### config.mk
export PLATFORM = asap7
export DESIGN_NAME = button_event_reader
export DESIGN_NICKNAME = d
export VERILOG_FILES = /design/src/rtl/badge_io_pkg.sv /design/src/rtl/btn_debounce_fsm.sv /design/src/rtl/button_event_reader.sv
export SDC_FILE = /design/constraint.sdc
export NUM_CORES = 1
export LEC_CHECK = 0
export BUFFER_PORTS_ARGS = -buffer_cell BUFx3_ASAP7_75t_R
export CAP_MARGIN = 20
export CORE_ASPECT_RATIO = 0.9
export CORE_MARGIN = 1
export CORE_UTILIZATION = 63
export CORNER = BC
export CTS_CLUSTER_DIAMETER = 8
export DETAILED_ROUTE_END_ITERATION = 6
export PLACE_DENSITY = 0.82
export SLEW_MARGIN = 5
export SYNTH_ARGS = -nofsm -noshare
export SYNTH_HDL_FRONTEND = slang
export SYNTH_SLANG_ARGS = --single-unit
export TNS_END_PERCENT = 5
### constraint.sdc
# times in ps, capacitances in fF
create_clock -name clk -period 450 [get_ports clk]
set_clock_uncertainty 15 [all_clocks]
set_input_delay 90 -clock clk [delete_from_list [all_inputs] [get_ports clk]]
set_output_delay 90 -clock clk [all_outputs]
set_load 2 [all_outputs]
### src/rtl/badge_io_pkg.sv
// Shared definitions for the badge button input path: event codes, slot mapping, FSM states.
package badge_io_pkg;

  localparam int unsigned NUM_BTN   = 8;
  localparam int unsigned IDX_W     = 3;
  localparam int unsigned EVT_W     = 5;
  localparam int unsigned EVT_KINDS = 3;
  localparam int unsigned NUM_SLOTS = NUM_BTN * EVT_KINDS;
  localparam int unsigned SLOT_W    = $clog2(NUM_SLOTS);

  localparam int unsigned K_PRESS   = 0;
  localparam int unsigned K_LONG    = 1;
  localparam int unsigned K_RELEASE = 2;

  localparam logic [1:0] EVT_PRESS   = 2'b01;
  localparam logic [1:0] EVT_LONG    = 2'b11;
  localparam logic [1:0] EVT_RELEASE = 2'b10;

  typedef enum logic [1:0] {
    ST_REL = 2'd0,
    ST_PRS = 2'd1,
    ST_LNG = 2'd2
  } btn_state_e;

  typedef struct packed {
    logic [1:0]       typ;
    logic [IDX_W-1:0] idx;
  } evt_code_t;

  // Pending-vector position of an event: lower slots win arbitration.
  function automatic int unsigned slot_index(input int unsigned idx, input int unsigned kind);
    return idx * EVT_KINDS + kind;
  endfunction

  function automatic evt_code_t slot_code(input int unsigned slot);
    evt_code_t c;
    c.idx = IDX_W'(slot / EVT_KINDS);
    case (slot % EVT_KINDS)
      K_PRESS: c.typ = EVT_PRESS;
      K_LONG:  c.typ = EVT_LONG;
      default: c.typ = EVT_RELEASE;
    endcase
    return c;
  endfunction

endpackage

### src/rtl/btn_debounce_fsm.sv
// Per-button debounce and hold tracker, advanced only on divided ticks.
// Event outputs are single-cycle strobes aligned with the accepting tick.
module btn_debounce_fsm
  import badge_io_pkg::*;
#(
  parameter int unsigned DEB_TICKS  = 10,
  parameter int unsigned LONG_TICKS = 500
) (
  input  logic clk,
  input  logic rst,
  input  logic tick_i,
  input  logic raw_i,
  output logic level_o,
  output logic press_c_o,
  output logic long_c_o,
  output logic release_c_o
);

  localparam int unsigned DEB_W  = $clog2(DEB_TICKS + 1);
  localparam int unsigned HOLD_W = $clog2(LONG_TICKS + 1);

  btn_state_e        state_q, state_d;
  logic [DEB_W-1:0]  deb_cnt_q, deb_cnt_d;
  logic [HOLD_W-1:0] hold_cnt_q, hold_cnt_d;
  logic              level_q, level_d;

  logic              deb_done;
  logic              hold_done;
  logic              rel_go;
  logic [DEB_W-1:0]  deb_inc;
  logic [HOLD_W-1:0] hold_inc;

  assign deb_done  = (deb_cnt_q == DEB_W'(DEB_TICKS - 1));
  assign hold_done = (hold_cnt_q == HOLD_W'(LONG_TICKS - 1));
  assign rel_go    = !raw_i && deb_done;
  // Both counters stop at their ceiling instead of wrapping.
  assign deb_inc   = (deb_cnt_q == DEB_W'(DEB_TICKS)) ? deb_cnt_q : deb_cnt_q + 1'b1;
  assign hold_inc  = (hold_cnt_q == HOLD_W'(LONG_TICKS)) ? hold_cnt_q : hold_cnt_q + 1'b1;

  always_ff @(posedge clk) begin
    if (rst) begin
      state_q    <= ST_REL;
      deb_cnt_q  <= '0;
      hold_cnt_q <= '0;
      level_q    <= 1'b0;
    end else begin
      state_q    <= state_d;
      deb_cnt_q  <= deb_cnt_d;
      hold_cnt_q <= hold_cnt_d;
      level_q    <= level_d;
    end
  end

  always_comb begin
    state_d    = state_q;
    deb_cnt_d  = deb_cnt_q;
    hold_cnt_d = hold_cnt_q;
    if (tick_i) begin
      unique case (state_q)
        ST_REL: begin
          if (!raw_i) begin
            deb_cnt_d = '0;
          end else if (deb_done) begin
            state_d    = ST_PRS;
            deb_cnt_d  = '0;
            hold_cnt_d = '0;
          end else begin
            deb_cnt_d = deb_inc;
          end
        end
        ST_PRS, ST_LNG: begin
          if (raw_i) begin
            deb_cnt_d = '0;
          end else if (rel_go) begin
            state_d   = ST_REL;
            deb_cnt_d = '0;
          end else begin
            deb_cnt_d = deb_inc;
          end
          // A release accepted on the same tick suppresses the long event.
          if (state_q == ST_PRS) begin
            hold_cnt_d = hold_inc;
            if (hold_done && !rel_go) state_d = ST_LNG;
          end
        end
        default: begin
          state_d    = ST_REL;
          deb_cnt_d  = '0;
          hold_cnt_d = '0;
        end
      endcase
    end
    level_d = (state_d != ST_REL);
  end

  always_comb begin
    press_c_o   = (state_q == ST_REL) && (state_d == ST_PRS);
    long_c_o    = (state_q == ST_PRS) && (state_d == ST_LNG);
    release_c_o = (state_q != ST_REL) && (state_d == ST_REL);
    level_o     = level_q;
  end

endmodule

### src/rtl/button_event_reader.sv
// Badge button reader: synchronise, debounce on a shared tick, and queue
// press/long/release events through a pending vector and a small FIFO.
module button_event_reader
  import badge_io_pkg::*;
#(
  parameter int unsigned TICK_DIV   = 8000,
  parameter int unsigned DEB_TICKS  = 10,
  parameter int unsigned LONG_TICKS = 500,
  parameter int unsigned FIFO_DEPTH = 4
) (
  input  logic               clk,
  input  logic               rst,
  input  logic [NUM_BTN-1:0] nbtn,
  output logic [NUM_BTN-1:0] btn_level,
  output logic               evt_valid,
  input  logic               evt_ready,
  output logic [EVT_W-1:0]   evt_code,
  output logic               overflow
);

  localparam int unsigned DIV_W = $clog2(TICK_DIV + 1);
  localparam int unsigned PTR_W = $clog2(FIFO_DEPTH);
  localparam int unsigned CNT_W = $clog2(FIFO_DEPTH + 1);

  logic [NUM_BTN-1:0]   sync1_q, sync2_q;
  logic [DIV_W-1:0]     div_q;
  logic                 tick_c;

  logic [NUM_BTN-1:0]   press_c, long_c, release_c;
  logic [NUM_SLOTS-1:0] pend_q, pend_d, pend_set_c, pend_clr_c;
  logic                 overflow_q;

  logic                 grant_vld_c;
  logic [SLOT_W-1:0]    grant_slot_c;
  evt_code_t            grant_code_c;

  evt_code_t            mem_q [FIFO_DEPTH];
  logic [PTR_W-1:0]     wr_ptr_q, rd_ptr_q, rd_ptr_d;
  logic [CNT_W-1:0]     cnt_q, cnt_d;
  logic                 full_c, push_c, pop_c;
  logic                 evt_valid_q;
  evt_code_t            evt_code_q, evt_code_d;

  // Two-flop synchroniser, inverted so 1 = pressed.
  always_ff @(posedge clk) begin
    if (rst) begin
      sync1_q <= '0;
      sync2_q <= '0;
    end else begin
      sync1_q <= ~nbtn;
      sync2_q <= sync1_q;
    end
  end

  assign tick_c = (div_q == DIV_W'(TICK_DIV - 1));

  always_ff @(posedge clk) begin
    if (rst)         div_q <= '0;
    else if (tick_c) div_q <= '0;
    else             div_q <= div_q + 1'b1;
  end

  for (genvar gi = 0; gi < NUM_BTN; gi++) begin : g_btn
    btn_debounce_fsm #(
      .DEB_TICKS  (DEB_TICKS),
      .LONG_TICKS (LONG_TICKS)
    ) u_fsm (
      .clk         (clk),
      .rst         (rst),
      .tick_i      (tick_c),
      .raw_i       (sync2_q[gi]),
      .level_o     (btn_level[gi]),
      .press_c_o   (press_c[gi]),
      .long_c_o    (long_c[gi]),
      .release_c_o (release_c[gi])
    );
  end

  always_comb begin
    pend_set_c = '0;
    for (int unsigned b = 0; b < NUM_BTN; b++) begin
      pend_set_c[SLOT_W'(slot_index(b, K_PRESS))]   = press_c[b];
      pend_set_c[SLOT_W'(slot_index(b, K_LONG))]    = long_c[b];
      pend_set_c[SLOT_W'(slot_index(b, K_RELEASE))] = release_c[b];
    end
  end

  // Fixed-priority arbiter: lowest-numbered pending slot goes first.
  always_comb begin
    grant_vld_c  = 1'b0;
    grant_slot_c = '0;
    for (int unsigned s = 0; s < NUM_SLOTS; s++) begin
      if (!grant_vld_c && pend_q[s]) begin
        grant_vld_c  = 1'b1;
        grant_slot_c = SLOT_W'(s);
      end
    end
    grant_code_c = slot_code(32'(grant_slot_c));
  end

  assign full_c = (cnt_q == CNT_W'(FIFO_DEPTH));
  assign push_c = grant_vld_c && !full_c;
  assign pop_c  = evt_valid_q && evt_ready;

  // A new set wins over a same-cycle clear; a set on a still-pending slot is lost.
  always_comb begin
    pend_clr_c = push_c ? (NUM_SLOTS'(1) << grant_slot_c) : '0;
    pend_d     = (pend_q & ~pend_clr_c) | pend_set_c;
  end

  always_ff @(posedge clk) begin
    if (rst) begin
      pend_q     <= '0;
      overflow_q <= 1'b0;
    end else begin
      pend_q     <= pend_d;
      overflow_q <= overflow_q | (|(pend_set_c & pend_q & ~pend_clr_c));
    end
  end

  always_comb begin
    rd_ptr_d = pop_c ? rd_ptr_q + 1'b1 : rd_ptr_q;
    cnt_d    = cnt_q + CNT_W'(push_c) - CNT_W'(pop_c);
    // Head after this cycle: the entry being written if it lands at the new read pointer.
    if (push_c && (wr_ptr_q == rd_ptr_d)) evt_code_d = grant_code_c;
    else                                  evt_code_d = mem_q[rd_ptr_d];
  end

  always_ff @(posedge clk) begin
    if (rst) begin
      for (int i = 0; i < FIFO_DEPTH; i++) mem_q[i] <= '0;
      wr_ptr_q    <= '0;
      rd_ptr_q    <= '0;
      cnt_q       <= '0;
      evt_valid_q <= 1'b0;
      evt_code_q  <= '0;
    end else begin
      if (push_c) begin
        mem_q[wr_ptr_q] <= grant_code_c;
        wr_ptr_q        <= wr_ptr_q + 1'b1;
      end
      rd_ptr_q    <= rd_ptr_d;
      cnt_q       <= cnt_d;
      evt_valid_q <= (cnt_d != '0);
      evt_code_q  <= evt_code_d;
    end
  end

  assign evt_valid = evt_valid_q;
  assign evt_code  = evt_code_q;
  assign overflow  = overflow_q;

endmodule

==> results of run 1 <==
[placed cells by master, fill, tap and decap left out, drive strengths merged]
cell type / count
NAND2: 97
AND3: 91
AOI221: 1
OAI22: 4
OA22: 7
INV: 135
AO222: 1
AO22: 4
NAND3: 4
BUF: 71
OA211: 31
OR5: 25
AOI21: 47
AOI22: 1
AND5: 16
AO21: 71
AO32: 8
OA33: 1
AO221: 6
AND2: 86
OA21: 54
XNOR2: 18
NOR3: 5
OA31: 1
NOR2: 73
OAI21: 32
OR2: 36
OR4: 37
XOR2: 32
MAJ: 1
OR3: 86
FA: 1
OA222: 1
AND4: 35
AOI211: 2
DFFHQN: 215
[per-layer routing]
metal	vias to the layer above	share of wire, %	track usage, %
M7	-	0	0
M6	0	0	0
M5	0	2.4	1.72
M4	57	8.5	1.76
M3	598	48	20.1
M2	6056	41	25.2
M1	4599	-	-
[kinds of logic (layout without fill, tap and decap cells)]
family,Yosys count,count (layout)
AO/OA/AOI/OAI,272,272
flip-flops,215,215
XOR/XNOR,50,50
buffers and inverters,196,206
adder cells (fa/ha/maj),2,2
AND/OR/NAND/NOR,591,591
[sequential cells by signal, summed over array words and instances (netlist names)]
register / flops
cnt_q: 3
div_q: 13
evt_code: 5
evt_valid: 1
g_btn.u_fsm.deb_cnt_q: 32
g_btn.u_fsm.hold_cnt_q: 72
g_btn.u_fsm.level_o: 8
g_btn.u_fsm.state_q: 16
mem_q: 20
overflow: 1
pend_q: 24
rd_ptr_q: 2
sync1_q: 8
sync2_q: 8
wr_ptr_q: 2
[cell type report]
class                           instances  area (sq um)
Clock buffer                           41          5.99
Fill cell                            1335          84.3
Inverter                              135          5.90
Multi-Input combinational cell        915          93.2
Sequential cell                       215          62.7
Tap cell                              112          3.27
Timing Repair Buffer                   30          2.62
[stage by stage]
stage	area (sq um)	power (mW)	hold WS (ps)	setup slack, ps	cells
2_1_floorplan	166	1.44	17.8	124	1326
3_3_place_gp	168	1.49	17.9	76.3	1407
3_5_place_dp	168	1.50	18.3	70.3	1407
4_1_cts	174	2.06	5.82	74.0	1448
5_1_grt	174	2.12	2.91	61.2	1448
6_report	174	2.05	8.79	70.2	1448
[final timing paths]
kind | from | end | slack, ps | depth (start not counted)
setup reg to reg | div_q[0]$_SDFF_PP0_ | g_btn[7].u_fsm.hold_cnt_q[8]$_SDFFE_PP0P_ | 70 | 9
setup / recovery | div_q[0]$_SDFF_PP0_ | g_btn[7].u_fsm.hold_cnt_q[8]$_SDFFE_PP0P_ | 70 | 9
hold reg to reg | sync1_q[3]$_SDFF_PP0_ | sync2_q[3]$_SDFF_PP0_ | 16 | 1
hold / removal | nbtn[1] | sync1_q[1]$_SDFF_PP0_ | 9 | 2
[power groups by stage]
stage | clock, mW | sequential, mW | combinational, mW
2_1_floorplan | 0 | 0.860 | 0.581
3_3_place_gp | 0 | 0.871 | 0.620
3_5_place_dp | 0 | 0.872 | 0.626
4_1_cts | 0.583 | 0.850 | 0.628
5_1_grt | 0.607 | 0.853 | 0.657
6_report | 0.576 | 0.850 | 0.629
==> impl_metrics.ini, run 1 <==
[placement]
place.gp.congestion = 0.600
numPortBuffers = 25
dp.final_hpwl_mm = 1.93

[clocking]
htree_levels = 1
cts_setup_buffers = 0
cts-root-buf = BUFx4
cts.sinks = 215
clk_latency_ps = 71
cts_tree = done
holdBufCountCts = 0
cts.path.max_buffers = 3
cts_buffers = 25
clk_pin_slew_ps = 12
post_cts_resized = 0

[detailed_routing]
num_vias = 11300
postRouteAntennaNets = 0
vias_per_cell = 7.81
route.detailed.drc = 0
first_pass_iters = 4
wl_m4_um = 234
wl_per_cell_um = 1.91
drt_iter0_drc = 326
wl_m2_mm = 1.13
wl_m3_mm = 1.33
routed_wl_mm = 2.76

[timing]
period_needed_ps = 380
period_share_pct = 84.4
tns_ps = 0
rsz0062_at_grt = false
worst_pin_slew_ps = 159
report.final.slew_viol_count = 0
max_freq_ghz = 2.63
hold_violations = 0
max_slew_margin_pct = 50.2
setup_viol = 0

[pwr]
p_per_area_nw_per_um2 = 11800
p_sw_share_pct = 30.2
peakVddDrop_mv = 3.42
power_frac_comb_pct = 30.6
share_seq_of_total_power_pct = 41.4
switchingPower_mw = 0.621
internal_power_mw = 1.43
p_leak_nw = 111
power.share.clock_pct = 28.0

[synth]
synth_warnings = 1
ys_async_sr_fraction_pct = 0
synthAdderAreaFrac_pct = 0.202
synth_xor_area_share_pct = 4.82
syn-num-nets = 1338
yosysMostFrequentCell = DFFHQNx1
synthTopCellsByArea = DFFHQNx1, NAND2x1, AND3x1
synth_top_area_share_pct = 37.7
yosysSeqAreaShare_pct = 37.7
netlist_area_sq_um = 166
synth_compound_gate_area_share_pct = 18.0
synthTopCellsByCount = DFFHQNx1, INVx1, NAND2x1
synth_ff_type = DFFHQNx1
synth_top_area_cell = DFFHQNx1
synth_comb_area_leader = simple AND/OR/NAND/NOR gates
ys_types = 43
syn_inst = 1326
synth_area_per_cell_sq_um = 0.125
synth-seq-cells = 215
synth_simple_gate_area_share_pct = 33.0

[grt]
grt_pass1_wl_mm = 4.62
grt_pass1_vias = 10100
grt-ovfl-total = 0
grt_max_degree = 69
track_usage_pct = 10.0

[run_status]
status = complete, no violations

[floorplanning]
core_sq_um = 258
die_y_um = 17.4
rows = 56
start_util_pct = 64.5
die-width_um = 19.1
die_area_sq_um = 333
ios = 26

[min_path]
holdCritPathClass = in -> reg

[worst_setup_path]
worst_ep_arrival_time_ps = 426
worstPathRequired_ps = 497
worstPathCellList = OR5x1, OR2x2, OR2x6, AO221x1, OR5x1, OR3x1, OR3x1, XOR2x2, AND2x2
startpoint_type = flip-flop
slowest_delay_ps = 48
critical-path-top-delay-family = simple AND/OR/NAND/NOR gates
end_kind = flip-flop
worstSetupPathType = reg -> reg
path_max_fanout = 49
path_buf_inv = 0
slowest_stage = DFFHQNx1

[flow_run]
maxCapViolations = 0

[cells_and_area]
drive_above_1_share_pct = 25.7
postLayoutCoreUtil_pct = 67.3
num_antenna_cells = 0
fin_nets = 1334
syn_to_final_growth_pct = 4.40
No activity file was read; power rests on OpenSTA's default activity.
==> run 2: changes to the inputs <==
--- a/config.mk
+++ b/config.mk
@@ -9,11 +9,11 @@
 export CAP_MARGIN = 20
 export CORE_ASPECT_RATIO = 0.9
 export CORE_MARGIN = 1
-export CORE_UTILIZATION = 63
+export CORE_UTILIZATION = 57
 export CORNER = BC
 export CTS_CLUSTER_DIAMETER = 8
 export DETAILED_ROUTE_END_ITERATION = 6
-export PLACE_DENSITY = 0.82
+export PLACE_DENSITY = 0.79
 export SLEW_MARGIN = 5
 export SYNTH_ARGS = -nofsm -noshare
 export SYNTH_HDL_FRONTEND = slang
==> constraint.sdc (replaced) <==
# times in ps, capacitances in fF
create_clock -name clk -period 320 [get_ports clk]
set_clock_uncertainty 15 [all_clocks]
set_input_delay 64 -clock clk [delete_from_list [all_inputs] [get_ports clk]]
set_output_delay 64 -clock clk [all_outputs]
set_load 2 [all_outputs]
==> impl_metrics.ini, run 2 (synthesis results as in run 1) <==
[floorplanning]
die_y_um = 18.2
core_sq_um = 286
rows = 59
ios = 26
die_area_sq_um = 364
die-width_um = 20.0
start_util_pct = 58.1

[detailed_routing]
num_vias = 11600
first_pass_iters = 4
postRouteAntennaNets = 0
drt_iter0_drc = 403
wl_per_cell_um = 1.85
vias_per_cell = 7.50
routed_wl_mm = 2.86
route.detailed.drc = 0

[cells_and_area]
fin_nets = 1424
most-common-layout-cells = DFFHQNx1, INVx1, NAND2x1, BUFx3, AND3x1
reg.largest.list = g_btn.u_fsm.hold_cnt_q (72), g_btn.u_fsm.deb_cnt_q (32), pend_q (24)
fillers = 1423
seq_area_sq_um = 62.7
syn_to_final_growth_pct = 9.66
num_antenna_cells = 0
final_common_cell = DFFHQNx1
postLayoutCoreUtil_pct = 63.7
final_cell_area_sq_um = 182
fin_cells = 1548
largest_reg_flops = 72
drive_above_1_share_pct = 30.7
multi_input_area_sq_um = 93.2
regMostFlops = g_btn.u_fsm.hold_cnt_q

[grt]
grt-ovfl-total = 0
track_usage_pct = 9.47
grt_max_degree = 69
grt_pass1_vias = 10700
grt_pass1_wl_mm = 4.79

[timing]
rsz0062_at_grt = false
hold_violations = 0
period_needed_ps = 311
worst_pin_slew_ps = 119
max_freq_ghz = 3.22
period_share_pct = 97.2
report.final.slew_viol_count = 0
max_slew_margin_pct = 62.9
setup_viol = 0

[placement]
numPortBuffers = 25
dp_cells = 1485
dp.final_hpwl_mm = 2.05
place.gp.congestion = 0.615
post_dp_cell_area_sq_um = 174

[pwr]
p_leak_nw = 123
p_per_area_nw_per_um2 = 16500
peakVddDrop_mv = 4.79

[worst_setup_path]
worst_ep_arrival_time_ps = 364
slowest_stage = DFFHQNx1
reg2reg_slack_ps = 9
end_kind = flip-flop
startpoint_type = flip-flop
slowest_delay_ps = 39
reg2reg_to = overflow$_SDFF_PP0_
worstPathRequired_ps = 373
reg2reg_from = div_q[4]$_SDFF_PP0_
worstSetupPathType = reg -> reg
worstPathCellList = OR5x1, OR2x2, BUFx3, NOR2x2, AND5x1, AOI211x1, OA211x2, AO222x2, OR4x1, OA31x2
path_max_fanout = 10
r2r_cells = 10

[clocking]
post_cts_resized = 0
clk_pin_slew_ps = 12
cts-root-buf = BUFx4
cts_tree = done
cts.sinks = 215
holdBufCountCts = 16
cts.path.max_buffers = 3
clk_latency_ps = 72
cts_buffers = 25
htree_levels = 1
cts_setup_buffers = 0

[min_path]
worstHoldEndpoint = sync1_q[2]$_SDFF_PP0_
hold_depth = 4
min_from = nbtn[2]
holdCritPathClass = in -> reg

[run_status]
status = complete, no violations

[flow_run]
maxCapViolations = 0
[run 2: worst max-delay path by stage]
stage	start	end	slack, ps	cells after the start
global placement	div_q[4]$_SDFF_PP0_	overflow$_SDFF_PP0_	12	10
floorplan	div_q[8]$_SDFF_PP0_	g_btn[7].u_fsm.hold_cnt_q[8]$_SDFFE_PP0P_	-4	10
detailed placement	div_q[4]$_SDFF_PP0_	overflow$_SDFF_PP0_	8	10
global route	div_q[4]$_SDFF_PP0_	overflow$_SDFF_PP0_	0.6	10
CTS	div_q[4]$_SDFF_PP0_	overflow$_SDFF_PP0_	9	10
finish	div_q[4]$_SDFF_PP0_	overflow$_SDFF_PP0_	9	10
[run 2: final cells by class]
class	instances	share of cell area (%)
clock inverters	2	0.0799
repair buffers	120	5.77
clock buffers	43	3.56
inverters	135	3.24
multi-input cells	915	51.1
flip-flops and latches	215	34.4
well taps	118	1.89
[run 2: metrics by stage]
stage / setup TNS [ps] / power, mW / setup WS (ps) / hold WS, ps
5_1_grt: 0 / 3.09 / 0.594 / 0.108
6_report: 0 / 3.01 / 8.98 / 5.16
2_1_floorplan: -13.5 / 2.03 / -4.28 / 17.8
4_1_cts: 0 / 3.01 / 8.75 / 0.852
3_3_place_gp: 0 / 2.15 / 11.5 / 18.1
3_5_place_dp: 0 / 2.15 / 8.23 / 18.1
[run 2: routing by layer]
| layer | routed length (um) | GRT usage [%] | up-vias | part of all wire, % |
|---|---|---|---|---|
| M7 | 0 | 0 | - | 0 |
| M3 | 1390 | 19.5 | 545 | 49 |
| M2 | 1170 | 23.0 | 6233 | 41 |
| M5 | 63 | 1.71 | 0 | 2.2 |
| M1 | - | - | 4783 | - |
| M4 | 229 | 1.61 | 54 | 8.0 |
| M6 | 0 | 0 | 0 | 0 |
[run 2: power by group]
| part | leakage, nW | switching (mW) | internal (mW) | total (mW) |
|---|---|---|---|---|
| Combinational | 82.5 | 0.475 | 0.472 | 0.947 |
| Clock | 5.59 | 0.367 | 0.506 | 0.873 |
| Sequential | 35.3 | 0.0560 | 1.13 | 1.19 |
[run 2: critical path, delay by kind of cell, from the launching register on]
kind / cells / cell delay, ps
and+or+nand+nor: 5 / 134
AOI/OAI and AO/OA: 4 / 95
DFF: 1 / 39
buffers and inverters: 1 / 20
==> run 3: changes to the inputs <==
--- a/config.mk
+++ b/config.mk
@@ -5,7 +5,7 @@
 export SDC_FILE = /design/constraint.sdc
 export NUM_CORES = 1
 export LEC_CHECK = 0
-export BUFFER_PORTS_ARGS = -buffer_cell BUFx3_ASAP7_75t_R
+export BUFFER_PORTS_ARGS = -buffer_cell BUFx2_ASAP7_75t_R
 export CAP_MARGIN = 20
 export CORE_ASPECT_RATIO = 0.9
 export CORE_MARGIN = 1
==> impl_metrics.ini, run 3 (synthesis results as in run 1) <==
[worst_setup_path]
worstSetupPathType = reg -> reg
r2r_cells = 10
worstPathRequired_ps = 368
end_kind = flip-flop
startpoint_type = flip-flop
worst_ep_arrival_time_ps = 358
path_max_fanout = 15

[cells_and_area]
final_cell_area_sq_um = 181
reg.largest.list = g_btn.u_fsm.hold_cnt_q (72), g_btn.u_fsm.deb_cnt_q (32), pend_q (24)
regMostFlops = g_btn.u_fsm.hold_cnt_q
final_common_cell = DFFHQNx1
num_antenna_cells = 0
largest_reg_flops = 72
fin_cells = 1545
syn_to_final_growth_pct = 8.95
drive_above_1_share_pct = 30.6
most-common-layout-cells = DFFHQNx1, INVx1, NAND2x1
fin_nets = 1425
postLayoutCoreUtil_pct = 63.3
fillers = 1481

[floorplanning]
start_util_pct = 58.1
die_area_sq_um = 364
die-width_um = 20.0
ios = 26
core_sq_um = 286
die_y_um = 18.2
rows = 59

[grt]
track_usage_pct = 9.49
grt_max_degree = 69
grt-ovfl-total = 0
grt_pass1_wl_mm = 4.76
grt_pass1_vias = 10600

[clocking]
cts_setup_buffers = 0
holdBufCountCts = 16
htree_levels = 1
cts_buffers = 25
cts_tree = done
clk_pin_slew_ps = 13
post_cts_resized = 0
cts-root-buf = BUFx4
clk_latency_ps = 71
cts.path.max_buffers = 3
cts.sinks = 215

[placement]
dp.final_hpwl_mm = 2.05
place_ws_ps = 7.05
dp_cells = 1488
numPortBuffers = 25
post_dp_cell_area_sq_um = 175
place.gp.congestion = 0.584

[detailed_routing]
drt_iter0_drc = 382
wl_per_cell_um = 1.85
postRouteAntennaNets = 0
vias_per_cell = 7.53
routed_wl_mm = 2.85
route.detailed.drc = 0
first_pass_iters = 4
num_vias = 11600

[flow_run]
maxCapViolations = 0

[timing]
report.final.slew_viol_count = 0
tns_ps = 0
rsz0062_at_grt = false
max_slew_margin_pct = 50.5
setup_slack_ps = 10.2
period_share_pct = 96.8
setup_viol = 0
whs_ps = 6.64
hold_violations = 0
worst_pin_slew_ps = 158
period_needed_ps = 310
max_freq_ghz = 3.23

[min_path]
holdCritPathClass = in -> reg
hold_depth = 4

[pwr]
p_per_area_nw_per_um2 = 15900
finalPower_mw = 2.89
peakVddDrop_mv = 6.38
p_leak_nw = 122

[run_status]
status = complete, no violations
## run 3: final cells by class
| type | count | area, sq um | area share [%] |
|---|---|---|---|
| clock buffer | 40 | 5.47 | 3.02 |
| timing repair buffer | 121 | 10.4 | 5.74 |
| inverter | 135 | 5.92 | 3.27 |
| multi-input combinational | 915 | 93.2 | 51.4 |
| tap | 118 | 3.44 | 1.90 |
| sequential | 215 | 62.7 | 34.6 |
| clock inverter | 1 | 0.117 | 0.0643 |
## run 3: final timing paths
path | slack [ps] | to | start
max | 10 | g_btn[4].u_fsm.hold_cnt_q[7]$_SDFFE_PP0P_ | div_q[4]$_SDFF_PP0_
min | 7 | sync1_q[6]$_SDFF_PP0_ | nbtn[6]
max reg2reg | 10 | g_btn[4].u_fsm.hold_cnt_q[7]$_SDFFE_PP0P_ | div_q[4]$_SDFF_PP0_
min reg2reg | 16 | sync2_q[3]$_SDFF_PP0_ | sync1_q[3]$_SDFF_PP0_
## run 3: power breakdown
part	leakage (nW)	switching [mW]	total, mW	internal, mW
clock network	4.54	0.356	0.769	0.412
registers	35.3	0.0539	1.18	1.13
logic	82.4	0.473	0.936	0.463
## run 3: per-layer routing
metal / global-route usage (%) / wire (um) / up-vias
M7: 0 / 0 / -
M6: 0 / 0 / 0
M3: 19.5 / 1370 / 563
M2: 23.5 / 1200 / 6245
M4: 1.55 / 238 / 52
M5: 1.36 / 48 / 0
M1: - / - / 4781
## run 3: critical path, stage by stage, from the launching register on
cell and delay (ps):
DFFHQNx1 39, OR5x1 36, OR2x2 20, OR2x6 26
BUFx3 22, AO221x1 26, OR3x1 24, OR3x1 30
OR4x1 33, NAND2x1 9, AND3x1 18
